File: config.mk
export PLATFORM = asap7
export DESIGN_NAME = pad_gpio_ctrl
export DESIGN_NICKNAME = d
export VERILOG_FILES = /design/src/rtl/pad_gpio_ctrl.sv
export SDC_FILE = /design/constraint.sdc
export NUM_CORES = 1
export LEC_CHECK = 0
export ABC_AREA = 0
export BUFFER_PORTS_ARGS = -buffer_cell BUFx2_ASAP7_75t_R
export CAP_MARGIN = 10
export CORE_MARGIN = 1.5
export CORE_UTILIZATION = 42
export CORNER = TC
export DETAILED_ROUTE_END_ITERATION = 8
export GPL_TIMING_DRIVEN = 0
export PLACE_DENSITY = 0.79
export REMOVE_ABC_BUFFERS = 1
export SYNTH_ARGS = -nofsm -noshare
export SYNTH_HDL_FRONTEND = slang
export SYNTH_SLANG_ARGS = --single-unit
File: constraint.sdc
# times in ps, capacitances in fF
create_clock -name clk_i -period 144 [get_ports clk_i]
set_input_delay 21.6 -clock clk_i [delete_from_list [all_inputs] [get_ports clk_i]]
set_output_delay 21.6 -clock clk_i [all_outputs]
set_load 5 [all_outputs]
File: src/rtl/pad_gpio_ctrl.sv
// pad_gpio_ctrl: per-pad GPIO control stage in front of the bidirectional pad cell.
// Registers the core's drive value, output enable and attributes toward the pad.
// Synchronizes and glitch-filters the received pad value, then detects edges.
// Filtered edges feed a sticky interrupt pending bit.
// Optional feature macro: PAD_GPIO_FILTER_EN.
//   When defined, a programmable glitch filter of length filt_len_i is built.
//   When undefined, the filter collapses to a plain follower (behaves as N=0)
//   and filt_len_i is ignored.
module pad_gpio_ctrl #(
  parameter int PADATTR = 16,
  parameter int FILT_W  = 8
) (
  input  logic               clk_i,
  input  logic               rst_i,
  input  logic               out_val_i,
  input  logic               oe_i,
  input  logic [PADATTR-1:0] attr_i,
  input  logic [FILT_W-1:0]  filt_len_i,
  input  logic               irq_rise_en_i,
  input  logic               irq_fall_en_i,
  input  logic               irq_clr_i,
  output logic               pad_in_o,
  output logic               pad_oe_o,
  output logic [PADATTR-1:0] pad_attributes_o,
  input  logic               pad_out_i,
  output logic               in_val_o,
  output logic               rise_o,
  output logic               fall_o,
  output logic               irq_o
);

  logic sync1;
  logic sync2;
  logic stb;
  logic update;
  logic irq_set;

  // Output path: straight registered copy of the core's pad controls.
  always_ff @(posedge clk_i or posedge rst_i) begin
    if (rst_i) begin
      pad_in_o         <= 1'b0;
      pad_oe_o         <= 1'b0;
      pad_attributes_o <= '0;
    end else begin
      pad_in_o         <= out_val_i;
      pad_oe_o         <= oe_i;
      pad_attributes_o <= attr_i;
    end
  end

  // Two-flop synchronizer for the asynchronous value received from the pad.
  always_ff @(posedge clk_i or posedge rst_i) begin
    if (rst_i) begin
      sync1 <= 1'b0;
      sync2 <= 1'b0;
    end else begin
      sync1 <= pad_out_i;
      sync2 <= sync1;
    end
  end

`ifdef PAD_GPIO_FILTER_EN
  logic [FILT_W-1:0] cnt;

  // Accept the new level once it has differed from stb for more than N cycles;
  // >= keeps a lowered filt_len_i from stranding a count above the new limit.
  always_comb begin
    update = (sync2 != stb) && (cnt >= filt_len_i);
  end

  // Filter counter: restarts whenever the input agrees with stb or on an update.
  always_ff @(posedge clk_i or posedge rst_i) begin
    if (rst_i) begin
      cnt <= '0;
    end else if ((sync2 == stb) || update) begin
      cnt <= '0;
    end else begin
      cnt <= cnt + 1'b1;
    end
  end
`else
  logic unused_filt_len;

  // Without the filter every difference is accepted on the next compare.
  always_comb begin
    update          = (sync2 != stb);
    unused_filt_len = ^filt_len_i;
  end
`endif

  // Stable value and one-cycle edge pulses, both produced on the update event.
  always_ff @(posedge clk_i or posedge rst_i) begin
    if (rst_i) begin
      stb    <= 1'b0;
      rise_o <= 1'b0;
      fall_o <= 1'b0;
    end else begin
      if (update) begin
        stb <= sync2;
      end
      rise_o <= update & sync2;
      fall_o <= update & ~sync2;
    end
  end

  assign in_val_o = stb;

  // Enabled edge pulses set the pending bit.
  always_comb begin
    irq_set = (rise_o & irq_rise_en_i) | (fall_o & irq_fall_en_i);
  end

  // Sticky pending bit; a coincident set beats the clear.
  always_ff @(posedge clk_i or posedge rst_i) begin
    if (rst_i) begin
      irq_o <= 1'b0;
    end else if (irq_set) begin
      irq_o <= 1'b1;
    end else if (irq_clr_i) begin
      irq_o <= 1'b0;
    end
  end

endmodule
==> results_dict.tcl, run 1 <==
set metrics [dict create \
    ios 54 \
    dp_hpwl_microns 186 \
    worstPathCellList "INVx1, BUFx3" \
    clockBufferDepth 2 \
    grt_pass1_wl_microns 500 \
    port_buffers 45 \
    syn2layout_area_growth_pct 102.0 \
    drtIter0Drc 26 \
    core_sq_um 24.41 \
    dr.pass1.iters 2 \
    syn-cell-area_sq_um 10.73 \
    drive_gt1_frac 0.6349 \
    synth_common_cells "DFFASRHQNx1, INVx1, INVx2" \
    synth_area_per_cell_sq_um 0.1987 \
    antenna_left 0 \
    root_buffer "BUFx2" \
    die_x_microns 8.054 \
    tightest_slew_ps 192.6 \
    crit_required_ps 122 \
    wl_per_cell_microns 1.507 \
    slowest_delay_ps 68 \
    wl_microns 339 \
    initial_core_util 0.4397 \
    fin_ws_ps -35.62 \
    yosys.area.top_type "DFFASRHQNx1" \
    place_area_sq_um 16.07 \
    ys_seq_elements 24 \
    placementRows 18 \
    vdd_drop_max_uv 8610 \
    cts_tree "done" \
    yosysSeqAreaShare 0.8478 \
    synth.distinct_cells 7 \
    finalCriticalPeriod_ps 179.6 \
    routed-via-count 1013 \
    critPathKind "flop to output pin" \
    crit_fanout 1 \
    clk_latency_ps 48 \
    clkSlewWorstSetupHoldPaths_ps 42 \
    clock.fmax_ghz 5.567 \
    diodes 0 \
    slew_viol_final 0 \
    finalCritPeriodShare 1.247 \
    fin_skew_ps 0.4114 \
    die-area_sq_um 64.87 \
    stdcell_count 225 \
    crit_arrival_ps 158 \
    p_leak_nw 14.82 \
    max_slew_margin 0.3980 \
    synthTopCellsByArea "DFFASRHQNx1, INVx1, AND2x2, AO222x2, INVx2" \
    synthFlopType "DFFASRHQNx1" \
    grt_overflow 0 \
    whs_ps 1.045 \
    drc_errors 0 \
    cpLargestDelayFamily "flip-flops" \
    syn_inst 54 \
    hold_violations 0 \
    start_kind "flop" \
    yosys_warnings 1 \
    drv_cap 0 \
    failed_checks "negative setup slack" \
    place.gp.congestion 0.5426 \
    slowest_stage "DFFASRHQNx1" \
    status "complete, but fails checks" \
    async_flop_share 1.000 \
    viasPerCell 4.502 \
    setup_viol 23 \
    placed_cells_incl_taps 158 \
    first_global_vias 1020 \
    nets 222 \
    dieHeight_microns 8.054 \
    worst-path-buf-inv 2 \
    synth_most_common_cell "DFFASRHQNx1" \
    grt_use_total 0.05950 \
    design_area_sq_um 21.68 \
    yosys.area.top_type_share 0.8478 \
    cts.sinks 24 \
    htreeDepth 1 \
    min_path_type "input pin to flop" \
    rsz0062_at_grt "yes" \
    cts_made_buffers 3 \
    finalSetupTns_ps -639.2 \
    pwr_density_cell_nw_per_um2 16820 \
    end_kind "output pin" \
    grt_max_degree 25 \
]
-- flip-flops by register name, indices dropped and copies added, names as in the netlist --
name	count
in_val_o	1
pad_attributes_o	16
fall_o	1
sync2	1
rise_o	1
irq_o	1
pad_oe_o	1
pad_in_o	1
sync1	1
-- where the power goes --
group	total (mW)	switching, mW	internal [mW]
Sequential	0.167	0.00459	0.162
Combinational	0.0949	0.0458	0.0491
Clock	0.103	0.0579	0.0449
-- worst min-delay path, cell delays in order --
cell and delay, ps:
BUFx2 15, BUFx2 17, BUFx2 17
-- path summary, 6_finish.rpt --
check | startpoint | cells past startpoint | to | slack (ps)
setup / recovery | pad_attributes_o[6]$_DFF_PP0_ | 2 | pad_attributes_o[6] | -36
max in group asynchronous | rst_i | 2 | pad_attributes_o[5]$_DFF_PP0_ | 96
hold reg to reg | sync1$_DFF_PP0_ | 1 | sync2$_DFF_PP0_ | 47
setup reg to reg | rise_o$_DFF_PP0_ | 4 | irq_o$_DFFE_PP0P_ | -11
min in group asynchronous | rst_i | 2 | pad_in_o$_DFF_PP0_ | 13
hold / removal | attr_i[2] | 3 | pad_attributes_o[2]$_DFF_PP0_ | 1
-- placed cells by master, fill, tap and decap left out --
cell type	instances
BUFx6f	4
BUFx2	84
BUFx8	1
DFFASRHQNx1	24
AND2x2	2
TIEHIx1	24
BUFx3	23
INVx1	21
INVx3	2
INVx2	3
AO222x2	1
-- layout make-up --
| cell class | instances | area [sq um] |
|---|---|---|
| Clock buffer | 4 | 0.3937 |
| Fill cell | 72 | 2.726 |
| Inverter | 26 | 1.239 |
| Multi-Input combinational cell | 3 | 0.3499 |
| Sequential cell | 24 | 9.098 |
| Tap cell | 36 | 1.050 |
| Tie cell | 24 | 1.050 |
| Timing Repair Buffer | 108 | 8.500 |
-- per-stage QoR --
step / worst slack (ps) / utilization / total power, mW
after floorplan: 16.53 / - / 0.2036
after detailed placement: 20.49 / 0.6583 / 0.2281
final: -35.62 / 0.8883 / 0.3647
after global routing: -39.35 / 0.8883 / 0.3737
after global placement: 22.48 / 0.6583 / 0.2268
after CTS: -33.14 / 0.8507 / 0.3540
-- cells by family after synthesis --
kind of cell,synth area share
buffers and inverters,0.1155
flip-flops,0.8478
AND/OR/NAND/NOR,0.01630
AO/OA/AOI/OAI,0.01630
other,0.004076
-- layer usage --
metal / up-vias / GRT usage / routed length [microns]
M1: 384 / - / -
M6: 0 / 0 / 0
M5: 0 / 0.01827 / 13
M7: - / 0 / 0
M4: 16 / 0.03720 / 48
M3: 93 / 0.1205 / 170
M2: 520 / 0.1157 / 106
-- timing repair --
item                                   CTS  global route
endpoints found under the hold margin   20             9
gates resized for setup                 30             0
hold buffers                            49             9
setup buffers                            2             3
setup endpoints to repair               22            22
Note: power is estimated with default switching activity, not from simulation.
==> inputs of run 2 (changes only) <==
BUFFER_PORTS_ARGS = -buffer_cell BUFx4_ASAP7_75t_R   (was -buffer_cell BUFx2_ASAP7_75t_R)
CAP_MARGIN = default   (was 10)
==> results_dict.tcl, run 2 (synthesis results as in run 1) <==
set metrics [dict create \
    reg2reg_to "irq_o$_DFFE_PP0P_" \
    fill_cells 74 \
    port_buffers 45 \
    ios 54 \
    dp_hpwl_microns 185.2 \
    p_comb_frac 0.266 \
    end_kind "output pin" \
    die-area_sq_um 64.87 \
    p_int_mw 0.2605 \
    status "complete, but fails checks" \
    critPathKind "flop to output pin" \
    drive_gt1_frac 0.5818 \
    start_kind "flop" \
    failed_checks "negative setup slack" \
    wl_microns 318 \
    seqPwrFrac 0.454 \
    finalCriticalPeriod_ps 177.3 \
    first_global_vias 946 \
    pwr-share-clk 0.280 \
    syn2layout_area_growth_pct 101.1 \
    fin_skew_ps 0.3060 \
    grt_overflow 0 \
    nets 198 \
    wl_per_cell_microns 1.582 \
    root_buffer "BUFx2" \
    crit_fanout 2 \
    initial_core_util 0.4397 \
    max_slew_margin 0.3959 \
    placementRows 18 \
    hold_violations 0 \
    crit_start "in_val_o$_DFFE_PP0P_" \
    crit_arrival_ps 156 \
    finalCritPeriodShare 1.231 \
    cts_setup_buffers 0 \
    r2r_start "rise_o$_DFF_PP0_" \
    hp-start "irq_clr_i" \
    drc_errors 0 \
    cts_tree "done" \
    die_x_microns 8.054 \
    grt_pass1_wl_microns 502 \
    register_area_sq_um 9.098 \
    dr.pass1.iters 2 \
    tightest_slew_ps 193.3 \
    min_to "irq_o$_DFFE_PP0P_" \
    routed-via-count 872 \
    crit_required_ps 122 \
    min_path_type "input pin to flop" \
    diodes 0 \
    reg2reg_depth 2 \
    vdd_drop_max_uv 9055 \
    viasPerCell 4.338 \
    drtIter0Drc 16 \
    final_core_util 0.8841 \
    setup_viol 22 \
    clkSlewWorstSetupHoldPaths_ps 38 \
    largest_reg_flops 16 \
    pwr_density_cell_nw_per_um2 17020 \
    rsz0062_at_grt "yes" \
    clk_latency_ps 48 \
    mostFrequentLayoutCells "BUFx2, DFFASRHQNx1, TIEHIx1" \
    core_sq_um 24.41 \
    switching_share 0.2905 \
    grt_use_total 0.06275 \
    clockBufferDepth 2 \
    holdPathStages 3 \
    power_switching_mw 0.1067 \
    drv_cap 0 \
    dieHeight_microns 8.054 \
    cts.sinks 24 \
    multiInputGateArea_sq_um 0.3499 \
    place.gp.congestion 0.5372 \
    layout_commonest_cell "BUFx2" \
    regMostFlops "pad_attributes_o" \
    r2r_slack_ps 21 \
    clock.fmax_ghz 5.639 \
    htreeDepth 1 \
    slew_viol_final 0 \
    post-place-ws_ps 19.65 \
    antenna_left 0 \
    fin_ws_ps -33.33 \
    cts_made_buffers 3 \
    grt_max_degree 25 \
    p_leak_nw 15.93 \
]
==> run 2: cell types whose count changed in the layout (fill, tap and decap cells not counted), sizes merged <==
cell | before | now
BUF | 112 | 88
==> run 2: timing repair <==
action | CTS | global route
pin swaps | 0 | 0
gates resized for setup | 44 | 0
hold endpoints to repair | 19 | 1
endpoints found under the setup margin | 22 | 22
hold buffers | 38 | 1
==> run 2: final cells by class <==
cell class	instances	share of cell area
repair buffers	84	0.3892
flip-flops and latches	24	0.4216
well taps	36	0.04865
tie cells	24	0.04865
multi-input cells	3	0.01622
inverters	26	0.05743
clock buffers	4	0.01824
==> run 2: worst max-delay path: stages (launching register included) <==
cell,delay [ps]
DFFASRHQNx1,72
INVx2,15
BUFx6f,20
==> run 2: metrics by stage <==
step	setup TNS, ps	total power, mW	instances	hold slack, ps	cell area (sq um)
floorplan	0	0.2036	77	11.22	11.74
global placement	0	0.2394	158	34.09	17.38
detailed placement	0	0.2403	158	34.17	17.38
CTS	-554.0	0.3635	200	2.481	21.51
global route	-730.2	0.3774	201	0.9114	21.58
finish	-608.6	0.3672	201	4.049	21.58
==> run 2: per-layer routing <==
metal,wire length (microns),vias to the layer above,global-route usage,part of all wire
M7,0,-,0,0
M6,0,0,0,0
M5,21,0,0.03088,0.066
M4,47,20,0.04960,0.15
M2,99,447,0.1051,0.31
M3,150,69,0.1247,0.47
M1,-,336,-,-
==> run 2: power groups by stage <==
stage	sequential, mW	clock [mW]	combinational [mW]
after global placement	0.172	0	0.0679
after detailed placement	0.172	0	0.0686
final	0.167	0.103	0.0976
after CTS	0.167	0.101	0.0955
after floorplan	0.171	0	0.0322
after global routing	0.167	0.109	0.101
==> run 2: worst max-delay path by stage <==
stage	end	slack, ps	cells after the start
after global placement	in_val_o	21	2
after detailed placement	in_val_o	20	2
after floorplan	irq_o$_DFFE_PP0P_	17	2
after CTS	in_val_o	-33	2
after global routing	in_val_o	-42	2
final	in_val_o	-33	2
